File: config.mk
export PLATFORM = asap7
export DESIGN_NAME = hdr_sequencer
export DESIGN_NICKNAME = d
export VERILOG_FILES = /design/src/rtl/hdr_pkg.sv /design/src/rtl/hdr_seq_watchdog.sv /design/src/rtl/hdr_sequencer.sv
export SDC_FILE = /design/constraint.sdc
export NUM_CORES = 1
export LEC_CHECK = 0
export ABC_CLOCK_PERIOD_IN_PS = 532
export BUFFER_PORTS_ARGS = -buffer_cell BUFx4_ASAP7_75t_R
export CAP_MARGIN = 10
export CELL_PAD_IN_SITES_DETAIL_PLACEMENT = 1
export CELL_PAD_IN_SITES_GLOBAL_PLACEMENT = 2
export CORE_MARGIN = 2.5
export CORE_UTILIZATION = 35
export CORNER = WC
export CTS_CLUSTER_SIZE = 28
export DETAILED_ROUTE_END_ITERATION = 10
export PLACE_DENSITY_LB_ADDON = 0.1
export SLEW_MARGIN = 10
export SYNTH_ARGS = -nofsm -noshare
export SYNTH_HDL_FRONTEND = slang
export SYNTH_SLANG_ARGS = --single-unit
File: constraint.sdc
# times in ps, capacitances in fF
create_clock -name i_sys_clk -period 532 [get_ports i_sys_clk]
set_input_delay 79.8 -clock i_sys_clk [delete_from_list [all_inputs] [get_ports i_sys_clk]]
set_output_delay 79.8 -clock i_sys_clk [all_outputs]
set_load 5 [all_outputs]
File: src/rtl/hdr_pkg.sv
// hdr_pkg -- shared definitions for the HDR frame sequencer.
//   State encoding, bus mode codes, engine index of the CCC engine and the
//   default register-file special addresses.
package hdr_pkg;

  typedef logic [2:0] hdr_state_t;

  localparam hdr_state_t S_IDLE  = 3'd0;
  localparam hdr_state_t S_CCC   = 3'd1;
  localparam hdr_state_t S_DUMMY = 3'd2;
  localparam hdr_state_t S_XFER  = 3'd3;
  localparam hdr_state_t S_EXIT  = 3'd4;
  localparam hdr_state_t S_ABORT = 3'd5;

  localparam logic [2:0] HDR_MODE_DDR = 3'd6;

  localparam int ENG_CCC = 0;

  localparam int DEFAULT_SPECIAL_ADDR = 10;
  localparam int DUMMY_SPECIAL_ADDR   = 9;

endpackage

File: src/rtl/hdr_seq_watchdog.sv
// hdr_seq_watchdog -- per-activation cycle counter for the HDR sequencer.
//   i_sys_clk / i_sys_rst_n : clock, async active-low reset
//   i_clear                 : restart count from zero (wins over i_run)
//   i_run                   : count this cycle
//   o_expire                : running and count reached TIMEOUT_CYC-1
module hdr_seq_watchdog #(
  parameter int TIMEOUT_CYC = 1024,
  localparam int W = (TIMEOUT_CYC > 1) ? $clog2(TIMEOUT_CYC) : 1
) (
  input  logic i_sys_clk,
  input  logic i_sys_rst_n,
  input  logic i_clear,
  input  logic i_run,
  output logic o_expire
);

  logic [W-1:0] cnt;

  assign o_expire = i_run && (cnt == W'(TIMEOUT_CYC - 1));

  // Hold at the limit so the count never wraps while the owner reacts.
  always_ff @(posedge i_sys_clk or negedge i_sys_rst_n) begin
    if (!i_sys_rst_n)            cnt <= '0;
    else if (i_clear)            cnt <= '0;
    else if (i_run && !o_expire) cnt <= cnt + W'(1);
  end

endmodule

File: src/rtl/hdr_sequencer.sv
// hdr_sequencer -- sequences the HDR frames of one controller transaction.
//   Dispatches each frame to the CCC engine (index 0) or a transfer engine,
//   inserts the dummy-word fetch after a CCC followed by a normal frame,
//   follows restart/exit per frame, counts frames, and (optionally) aborts
//   a hung engine.
// Build option: define HDR_SEQ_WATCHDOG_EN to include the activation watchdog;
//   without it ABORT is unreachable and o_error stays 0.
// Ports:
//   i_sys_clk, i_sys_rst_n : clock, async active-low reset
//   i_hdr_en    : sequencer enable (level)      i_mode     : current bus mode
//   i_cp        : next frame is CCC             i_toc      : exit after frame
//   i_xfer_sel  : transfer engine select        i_eng_done : per-engine done
//   o_eng_en    : one-hot engine enable         o_regf_addr: special address
//   o_done      : finish/abort pulse            o_error    : sticky abort flag
//   o_frame_cnt : completed frames, saturating
module hdr_sequencer
  import hdr_pkg::*;
#(
  parameter int               NUM_ENG      = 3,
  parameter int               SEL_W        = $clog2(NUM_ENG),
  parameter int               ADDR_W       = 8,
  parameter logic [ADDR_W-1:0] DEFAULT_ADDR = ADDR_W'(DEFAULT_SPECIAL_ADDR),
  parameter logic [ADDR_W-1:0] DUMMY_ADDR   = ADDR_W'(DUMMY_SPECIAL_ADDR),
  parameter logic [2:0]       HDR_MODE     = HDR_MODE_DDR,
  parameter int               CNT_W        = 4,
  parameter int               TIMEOUT_CYC  = 1024
) (
  input  logic               i_sys_clk,
  input  logic               i_sys_rst_n,
  input  logic               i_hdr_en,
  input  logic [2:0]         i_mode,
  input  logic               i_cp,
  input  logic               i_toc,
  input  logic [SEL_W-1:0]   i_xfer_sel,
  input  logic [NUM_ENG-1:0] i_eng_done,
  output logic [NUM_ENG-1:0] o_eng_en,
  output logic [ADDR_W-1:0]  o_regf_addr,
  output logic               o_done,
  output logic               o_error,
  output logic [CNT_W-1:0]   o_frame_cnt
);

  if (NUM_ENG < 2 || TIMEOUT_CYC < 2) begin : g_bad_cfg
    $error("hdr_sequencer: NUM_ENG and TIMEOUT_CYC must be at least 2");
  end

  hdr_state_t         state;
  logic               armed;    // cleared on finish; re-armed by i_hdr_en low in IDLE
  logic               launch;   // in the one-cycle gap before the next engine starts
  logic [SEL_W-1:0]   sel_q;
  logic [SEL_W-1:0]   eff_sel;
  logic [NUM_ENG-1:0] ccc_oh;
  logic               busy, comp, counted, mode_ok, wdg_expire;

  assign busy    = (state == S_CCC) || (state == S_DUMMY) || (state == S_XFER);
  // o_eng_en is zero during gaps, so stray done pulses there are ignored too.
  assign comp    = busy && |(i_eng_done & o_eng_en);
  assign counted = comp && (state != S_DUMMY);
  assign mode_ok = (i_mode == HDR_MODE);
  assign ccc_oh  = NUM_ENG'(1) << ENG_CCC;
  // Select 0 is the CCC engine and out-of-range values are invalid: both go to DDR.
  assign eff_sel = (i_xfer_sel == '0 || 32'(i_xfer_sel) >= 32'(NUM_ENG))
                 ? SEL_W'(1) : i_xfer_sel;

`ifdef HDR_SEQ_WATCHDOG_EN
  hdr_seq_watchdog #(.TIMEOUT_CYC(TIMEOUT_CYC)) u_wdg (
    .i_sys_clk   (i_sys_clk),
    .i_sys_rst_n (i_sys_rst_n),
    .i_clear     (!busy || comp),
    .i_run       (busy),
    .o_expire    (wdg_expire)
  );
`else
  assign wdg_expire = 1'b0;
`endif

  always_ff @(posedge i_sys_clk or negedge i_sys_rst_n) begin
    if (!i_sys_rst_n) begin
      state       <= S_IDLE;
      o_eng_en    <= '0;
      o_regf_addr <= DEFAULT_ADDR;
      o_done      <= 1'b0;
      o_error     <= 1'b0;
      o_frame_cnt <= '0;
      armed       <= 1'b1;
      launch      <= 1'b0;
      sel_q       <= SEL_W'(1);
    end else begin
      o_done <= 1'b0;
      case (state)
        S_IDLE: begin
          if (!i_hdr_en) armed <= 1'b1;
          else if (armed) begin
            if (mode_ok) begin
              o_error     <= 1'b0;
              o_frame_cnt <= '0;
              sel_q       <= eff_sel;
              if (i_cp) begin
                state    <= S_CCC;
                o_eng_en <= ccc_oh;
              end else begin
                state    <= S_XFER;
                o_eng_en <= NUM_ENG'(1) << eff_sel;
              end
            end else begin
              state  <= S_EXIT;
              o_done <= 1'b1;
            end
          end
        end
        S_EXIT, S_ABORT: begin
          state <= S_IDLE;
          armed <= 1'b0;
        end
        default: begin
          if (!i_hdr_en) begin
            // Silent cancel: no done pulse, error flag untouched.
            state       <= S_IDLE;
            o_eng_en    <= '0;
            o_regf_addr <= DEFAULT_ADDR;
            launch      <= 1'b0;
          end else begin
            if (counted && o_frame_cnt != '1) o_frame_cnt <= o_frame_cnt + CNT_W'(1);
            if (!mode_ok) begin
              state       <= S_EXIT;
              o_done      <= 1'b1;
              o_eng_en    <= '0;
              o_regf_addr <= DEFAULT_ADDR;
              launch      <= 1'b0;
            end else if (comp) begin
              o_eng_en    <= '0;
              o_regf_addr <= DEFAULT_ADDR;
              sel_q       <= eff_sel;
              launch      <= 1'b1;
              if (state == S_DUMMY) state <= S_XFER;
              else if (i_toc) begin
                state  <= S_EXIT;
                o_done <= 1'b1;
                launch <= 1'b0;
              end else if (i_cp) state <= S_CCC;
              else if (state == S_CCC) begin
                state       <= S_DUMMY;
                o_regf_addr <= DUMMY_ADDR;
              end else state <= S_XFER;
            end else if (wdg_expire) begin
              state       <= S_ABORT;
              o_done      <= 1'b1;
              o_error     <= 1'b1;
              o_eng_en    <= '0;
              o_regf_addr <= DEFAULT_ADDR;
              launch      <= 1'b0;
            end else if (launch) begin
              launch   <= 1'b0;
              o_eng_en <= (state == S_XFER) ? (NUM_ENG'(1) << sel_q) : ccc_oh;
            end
          end
        end
      endcase
    end
  end

endmodule

==> results.txt, run 1 <==
outcome - completed
pin count of the biggest net entering global routing - 18
final cell count without fillers - 231
most common cell after layout, fill and taps aside - INVx1
Main synth FF type - DFFASRHQNx1
reg2reg path depth - 5
critical path class - reg2reg
# rows - 25
synthesized area - 18.2 sq um
Layout area overhead - 20.4%
CP Capture Type - flip-flop
Core ar. - 48.1 sq um
drt pass-1 iters - 2
die area - 149 sq um
Seq cells post-synth - 17
leading area contributor after synthesis - DFFASRHQNx1
Hold Path Class - in2async
Max Transition Viols Final - 0
Hold Violations, Final - 0
area of the multi-input gates - 9.37 sq um
CTS H-tree depth - 1
Final period util - 84.1%
endpoints failing setup - 0
Worst EP required - 574 ps
post-synth top area share - 35.4%
routed vias/inst - 6.05
wire length per cell - 1.99 microns
WP data arrival - 490 ps
placed instance count - 227
fin crit period - 447 ps
DIE WIDTH - 12.2 microns
I/O pin total - 30
Worst VDD drop - 0.00105 V
fillcell total - 342
Pwr Density - 5700 nW/um^2
Clock Tree Buf Depth - 2
Max Cap Violations - 0
PortBufs - 22
Post-Syn Area per Cell - 0.125 sq um
setup bufs post-CTS - 0
critical path startpoint category - flip-flop
most frequent cells in the layout - INVx1 (23), BUFx4 (22), TIEHIx1 (18)
fin nets - 195
fmax - 2240 MHz
Slew HR - 64.8%
CTS tree - built
vias in the first global route - 1411
Reg area - 6.44 sq um
top area cells in the synthesized netlist - DFFASRHQNx1 (35%), AO21x1 (6.7%), INVx1 (5.5%)
ANT nets after route - 0
FF-to-FF End - o_frame_cnt[3]$_DFFE_PN0P_
setup total negative slack - 0 ps
count of cells resized by post-cts repair - 0
clock latency on the worst-skew pair - 67 ps
TritonCTS Buffers - 3
worst-margin pin slew - 113 ps
Root Driver - BUFx2
remaining global-route overflow - 0
r2r setup slk - 85 ps
DP Wirelength - 380 microns
Leak - 0.221 uW
GRT Total Usage - 3.81%
Seq/Total Area, Yosys - 35.4%
unrepaired setup endpoints after global routing - no
global-route wire length before repair - 734 microns
share of cells above drive strength 1 - 30.9%
Syn. warnings - 1
Yosys cell types - 27
hold-fix buffers at CTS - 0
WL final - 459 microns
Final Skew - 5.73 ps
post-synthesis instance total - 146
clock sink count - 17
Starting Density - 37.9%
Via Count - 1397
remaining routing DRC violations - 0
ANT cells - 0
drt first-iter violations - 14
r2r startpoint - state[1]$_DFFE_PN0P_
Crit Path Max Fanout - 9
CTS clk-pin slew, worst paths - 47 ps
gpl congestion - 0.505
chip height - 12.2 microns
Post-synth ARST share - 100%
## synth_stat cells, types with 3 or more instances
master and count:
BUFx2 10, DFFASRHQNx1 17, AND4x1 5, AO21x1 14, AOI21x1 3, INVx1 23
NAND2x1 9, NOR2x1 5, OA21x2 7, OAI21x1 4, AO32x1 5, AND2x2 8
AND3x1 10, OA211x2 5, BUFx6f 4
## critical path: stages (launching register included)
cell	delay, ps
DFFASRHQNx1	138
INVx1	66
OA21x2	55
OA211x2	65
NAND3x1	43
AO221x2	55
## registers in the layout, summed over array words and instances (netlist names)
register,flops
launch,1
sel_q,2
o_eng_en,3
o_done,1
o_frame_cnt,4
state,3
o_regf_addr,2
armed,1
## area by class of cell
cell class / instances / share of cell area (%)
multi-input combinational: 90 / 42.7
sequential: 17 / 29.4
timing repair buffer: 23 / 10.6
tap: 50 / 6.64
tie: 24 / 4.78
inverter: 23 / 4.58
clock buffer: 4 / 1.33
## how the worst max path moves through the flow
stage               slack [ps]            startpoint  cells past startpoint                    endpoint
global route                69  state[1]$_DFFE_PN0P_                      5  o_frame_cnt[3]$_DFFE_PN0P_
floorplan                  116  state[0]$_DFFE_PN0P_                      5  o_frame_cnt[1]$_DFFE_PN0P_
CTS                         84  state[1]$_DFFE_PN0P_                      5  o_frame_cnt[3]$_DFFE_PN0P_
detailed placement          92  state[0]$_DFFE_PN0P_                      5  o_frame_cnt[3]$_DFFE_PN0P_
global placement            92  state[0]$_DFFE_PN0P_                      5  o_frame_cnt[3]$_DFFE_PN0P_
finish                      85  state[1]$_DFFE_PN0P_                      5  o_frame_cnt[3]$_DFFE_PN0P_
## per-layer routing
metal / vias to the layer above / wire length [microns] / GRT usage, %
M7: - / 0 / 0
M6: 0 / 0 / 0
M5: 0 / 12 / 0.895
M4: 16 / 46 / 1.89
M3: 66 / 222 / 7.72
M2: 768 / 176 / 7.92
M1: 547 / - / -
## report_power, final
part	internal [uW]	switching [uW]	total [uW]
Clock	5.96	9.53	15.5
Combinational	29.7	37.1	66.9
Sequential	35.5	7.15	42.7
## through the flow
stage	hold slack, ps	total power, uW	setup slack [ps]	area, sq um	util (%)
3_3_place_gp	86.1	110	92.0	21.7	45.0
5_1_grt	6.53	131	68.7	21.9	45.6
6_report	12.7	125	84.7	21.9	45.6
3_5_place_dp	87.9	111	92.0	21.7	45.0
2_1_floorplan	37.0	96.7	116	19.2	-
4_1_cts	10.9	127	84.4	21.9	45.6
## cell families after synthesis
kind of cell	count (synthesis)	synth area share, %
buffers and inverters	37	12.7
AO/OA/AOI/OAI	44	27.4
AND/OR/NAND/NOR	46	24.0
other	2	0.480
flip-flops	17	35.4
(Power assumes the default switching activity.)
==> run 2: changes to the inputs <==
- ABC_CLOCK_PERIOD_IN_PS: 532 -> 400
- CORE_UTILIZATION: 35 -> 31
- clock period: 532 -> 400 ps (I/O delays scaled with it)
==> results.txt, run 2 (synthesis results as in run 1) <==
outcome - completed
crit-path most repeated cell - AO21x1
WP data arrival - 438 ps
critical path class - reg2reg
r2r startpoint - state[0]$_DFFE_PN0P_
die area - 160 sq um
PortBufs - 22
fin nets - 215
most frequent cells in the layout - INVx1 (23), BUFx2 (22), BUFx4 (22)
CTS H-tree depth - 1
worst-margin pin slew - 114 ps
vias in the first global route - 1470
TritonCTS Buffers - 3
drt first-iter violations - 51
clock sink count - 17
Leak - 0.254 uW
internal power - 107 uW
Core ar. - 55.5 sq um
CP max stage delay - 120 ps
Starting Density - 32.8%
share of cells above drive strength 1 - 38.3%
DIE WIDTH - 12.7 microns
clock latency on the worst-skew pair - 69 ps
most common cell after layout, fill and taps aside - INVx1
critical path startpoint category - flip-flop
Layout area overhead - 30.0%
Clk pwr share - 15.3%
Worst EP required - 441 ps
CP Cell Sequence - BUFx2 -> NAND2x1 -> AND2x2 -> AO21x1 -> AND5x1 -> AO21x1
ANT cells - 0
remaining global-route overflow - 0
ANT nets after route - 0
gpl congestion - 0.543
area of the multi-input gates - 9.39 sq um
fillcell total - 386
NetSw - 73.9 uW
Clock Tree Buf Depth - 2
Hold Violations, Final - 0
Worst VDD drop - 0.00150 V
# rows - 27
chip height - 12.7 microns
Via Count - 1487
CTS clk-pin slew, worst paths - 54 ps
combinational fraction of design power - 54.6%
Sw Ratio - 40.9%
design area - 23.7 sq um
max reg flops - 4
Pwr Density - 7630 nW/um^2
reg2reg path depth - 6
Final period util - 99.3%
unrepaired setup endpoints after global routing - yes
Hold Path Class - in2async
fin crit period - 397 ps
routed vias/inst - 5.83
Final Skew - 8.21 ps
global-route wire length before repair - 741 microns
Slew HR - 64.3%
Crit Path Max Fanout - 4
final core occ - 42.7%
GRT Total Usage - 3.59%
FF-to-FF End - o_regf_addr[0]$_DFFE_PN0P_
Max Transition Viols Final - 0
Root Driver - BUFx2
DP Wirelength - 407 microns
remaining routing DRC violations - 0
post-placement cell area - 22.9 sq um
WL final - 481 microns
CP Capture Type - flip-flop
Reg power frac - 30.0%
pin count of the biggest net entering global routing - 18
r2r setup slk - 3 ps
leading registers by flop count - o_frame_cnt: 4 flops, o_eng_en: 3 flops, state: 3 flops
CTS tree - built
drt pass-1 iters - 4
endpoints failing setup - 0
wire length per cell - 1.89 microns
fmax - 2520 MHz
Reg area - 6.44 sq um
largest reg by FF count - o_frame_cnt
I/O pin total - 30
CP max stage cell - DFFASRHQNx1
Max Cap Violations - 0
run 2: cell count changes in the layout (fill, tap and decap cells not counted), sizes merged:
cell  before  now
BUF       27   47
run 2: per-layer routing:
layer	share of wire (%)	routed length (microns)	up-vias	track usage, %
M7	0	0	-	0
M6	0	0	0	0
M5	3.7	18	0	1.02
M4	9.4	45	15	1.78
M3	48	231	64	7.30
M2	39	186	821	7.28
M1	-	-	587	-
run 2: per-stage QoR:
step	setup slack (ps)	setup TNS [ps]	total power (uW)	std cells	hold slack (ps)
4_1_cts	3.35	0	182	252	13.9
5_1_grt	-5.01	-13.4	189	255	12.5
3_5_place_dp	1.75	0	154	246	77.8
6_report	2.62	0	181	255	12.5
3_3_place_gp	9.08	0	153	246	77.0
2_1_floorplan	-2.53	-4.97	128	168	17.2
run 2: how the worst max path moves through the flow:
stage / start / end / slack (ps)
6_report: state[0]$_DFFE_PN0P_ / o_regf_addr[0]$_DFFE_PN0P_ / 3
5_1_grt: state[0]$_DFFE_PN0P_ / o_regf_addr[0]$_DFFE_PN0P_ / -5
4_1_cts: state[1]$_DFFE_PN0P_ / o_regf_addr[0]$_DFFE_PN0P_ / 3
3_5_place_dp: state[0]$_DFFE_PN0P_ / o_frame_cnt[3]$_DFFE_PN0P_ / 2
3_3_place_gp: state[0]$_DFFE_PN0P_ / o_frame_cnt[3]$_DFFE_PN0P_ / 9
2_1_floorplan: state[0]$_DFFE_PN0P_ / o_frame_cnt[1]$_DFFE_PN0P_ / -3
run 2: cell type report:
| type | count | area share [%] |
|---|---|---|
| Tap cell | 54 | 6.65 |
| Sequential cell | 17 | 27.2 |
| Inverter | 23 | 4.25 |
| Multi-Input combinational cell | 90 | 39.6 |
| Clock buffer | 4 | 1.78 |
| Timing Repair Buffer | 43 | 16.1 |
| Tie cell | 24 | 4.43 |
run 2: worst max-delay path: cells and delay by family (launching register included):
kind / cells / cell delay (ps)
AOI/OAI and AO/OA: 2 / 66
DFF: 1 / 120
buffers and inverters: 1 / 48
and+or+nand+nor: 3 / 134
run 2: repair_timing:
action	in CTS	in global routing
cloned	0	0
pin swaps	0	3
setup buffers	1	3
hold buffers	1	0
hold endpoints to repair	15	0
resized for setup	0	3
endpoints found under the setup margin	2	7
run 2: power groups by stage:
stage          logic [uW]  registers (uW)  clock network, uW
2_1_floorplan        74.0            54.4                  0
3_3_place_gp         97.7            55.4                  0
3_5_place_dp         98.8            55.5                  0
4_1_cts              99.2            54.4               28.3
5_1_grt               105            54.9               29.3
6_report             98.8            54.3               27.7
==> run 3: changes to the inputs <==
- MAX_ROUTING_LAYER: default -> M5
==> results.txt, run 3 (synthesis results as in run 1) <==
CTS H-tree depth - 1
fillcell total - 381
most frequent cells in the layout - INVx1 (23), BUFx2 (22), BUFx4 (22)
largest reg by FF count - o_frame_cnt
critical path startpoint category - flip-flop
CP max stage cell - DFFASRHQNx1
worst-margin pin slew - 114 ps
DP Wirelength - 408 microns
Max Transition Viols Final - 0
global-route wire length before repair - 748 microns
fin nets - 213
Clock Tree Buf Depth - 2
CTS clk-pin slew, worst paths - 50 ps
pin count of the biggest net entering global routing - 18
share of cells above drive strength 1 - 37.2%
max reg flops - 4
WP data arrival - 437 ps
wire length per cell - 1.91 microns
Hold Path Class - in2async
fmax - 2520 MHz
drt pass-1 iters - 2
remaining global-route overflow - 0
area of the multi-input gates - 9.37 sq um
routed vias/inst - 5.80
endpoints failing setup - 0
Slew HR - 64.3%
CP max stage delay - 117 ps
# rows - 27
die area - 160 sq um
Max Cap Violations - 0
Final Skew - 5.98 ps
unrepaired setup endpoints after global routing - yes
Worst VDD drop - 0.00130 V
Hold Violations, Final - 0
Crit Path Max Fanout - 4
Worst EP required - 441 ps
hold slack - 14.8 ps
fin crit period - 396 ps
CTS tree - built
PortBufs - 22
CP Cell Sequence - AND2x4 -> OR5x1 -> OA211x2 -> NAND3x1 -> AO221x2
Reg area - 6.44 sq um
remaining routing DRC violations - 0
WL final - 483 microns
I/O pin total - 30
critical path class - reg2reg
Pwr Density - 7410 nW/um^2
Via Count - 1467
CP Capture Type - flip-flop
Starting Density - 32.8%
DIE WIDTH - 12.7 microns
Layout area overhead - 28.3%
leading registers by flop count - o_frame_cnt: 4 flops, o_eng_en: 3 flops, state: 3 flops
ANT cells - 0
vias in the first global route - 1457
clock latency on the worst-skew pair - 67 ps
gpl congestion - 0.593
GRT Total Usage - 4.69%
drt first-iter violations - 41
Final period util - 99.1%
chip height - 12.7 microns
outcome - completed
most common cell after layout, fill and taps aside - INVx1
TritonCTS Buffers - 3
Core ar. - 55.5 sq um
clock sink count - 17
Leak - 0.247 uW
ANT nets after route - 0
final cell count without fillers - 253
placed instance count - 246
setup total negative slack - 0 ps
Root Driver - BUFx2
==> run 3: changes by cell type in the layout (fill, tap and decap cells not counted) <==
cell | before | now
BUFx3 | 2 | 1
AND3x1 | 9 | 10
AND3x2 | 1 | 0
BUFx10 | 1 | 0
==> run 3: cell type report <==
cell class | instances | area share [%]
Multi-Input combinational cell | 90 | 40.1
Sequential cell | 17 | 27.6
Timing Repair Buffer | 41 | 15.6
Tap cell | 54 | 6.73
Tie cell | 24 | 4.49
Inverter | 23 | 4.30
Clock buffer | 4 | 1.25
==> run 3: power breakdown <==
| group | internal [uW] | total, uW | switching, uW |
|---|---|---|---|
| logic | 44.7 | 98.2 | 53.4 |
| clock network | 7.93 | 20.7 | 12.8 |
| registers | 47.2 | 54.3 | 7.04 |
==> run 3: layer usage <==
layer  global-route usage (%)  wire [microns]  up-vias
M5                      0.972              13        0
M1                          -               -      583
M6                          -               0        0
M4                       1.66              39       16
M2                       7.47             195      811
M7                          -               0        -
M3                       7.31             234       57
==> run 3: stage by stage <==
| step | instance area, sq um | total power (uW) | utilization, % | setup slack (ps) |
|---|---|---|---|---|
| 3_3_place_gp | 22.9 | 153 | 41.2 | 9.06 |
| 5_1_grt | 23.4 | 182 | 42.1 | -7.62 |
| 2_1_floorplan | 19.2 | 128 | - | -2.53 |
| 3_5_place_dp | 22.9 | 154 | 41.2 | 1.39 |
| 6_report | 23.4 | 173 | 42.1 | 3.68 |
| 4_1_cts | 23.3 | 176 | 42.0 | -1.97 |
==> run 3: timing repair <==
action,CTS,global route
hold buffers,1,0
endpoints found under the setup margin,3,5
setup buffers,1,1
gates resized for setup,0,1
pin swaps,3,1
endpoints found under the hold margin,16,0
==> run 3: path summary, 6_finish.rpt <==
path	start	to	slack, ps	cells past startpoint
worst max-delay path	state[0]$_DFFE_PN0P_	o_frame_cnt[3]$_DFFE_PN0P_	4	5
worst min-delay path	i_sys_rst_n	sel_q[1]$_DFFE_PN0P_	15	2
worst max register to register	state[0]$_DFFE_PN0P_	o_frame_cnt[3]$_DFFE_PN0P_	4	5
worst min register to register	o_regf_addr[1]$_DFFE_PN1P_	o_regf_addr[1]$_DFFE_PN1P_	85	1
max in group asynchronous	i_sys_rst_n	armed$_DFFE_PN1P_	332	2
min in group i_sys_clk	i_hdr_en	armed$_DFFE_PN1P_	47	3
==> run 3: critical path, delay by kind of cell, from the launching register on <==
| family | cells | cell delay, ps |
|---|---|---|
| compound gates | 2 | 118 |
| simple gates | 3 | 134 |
| flops | 1 | 117 |
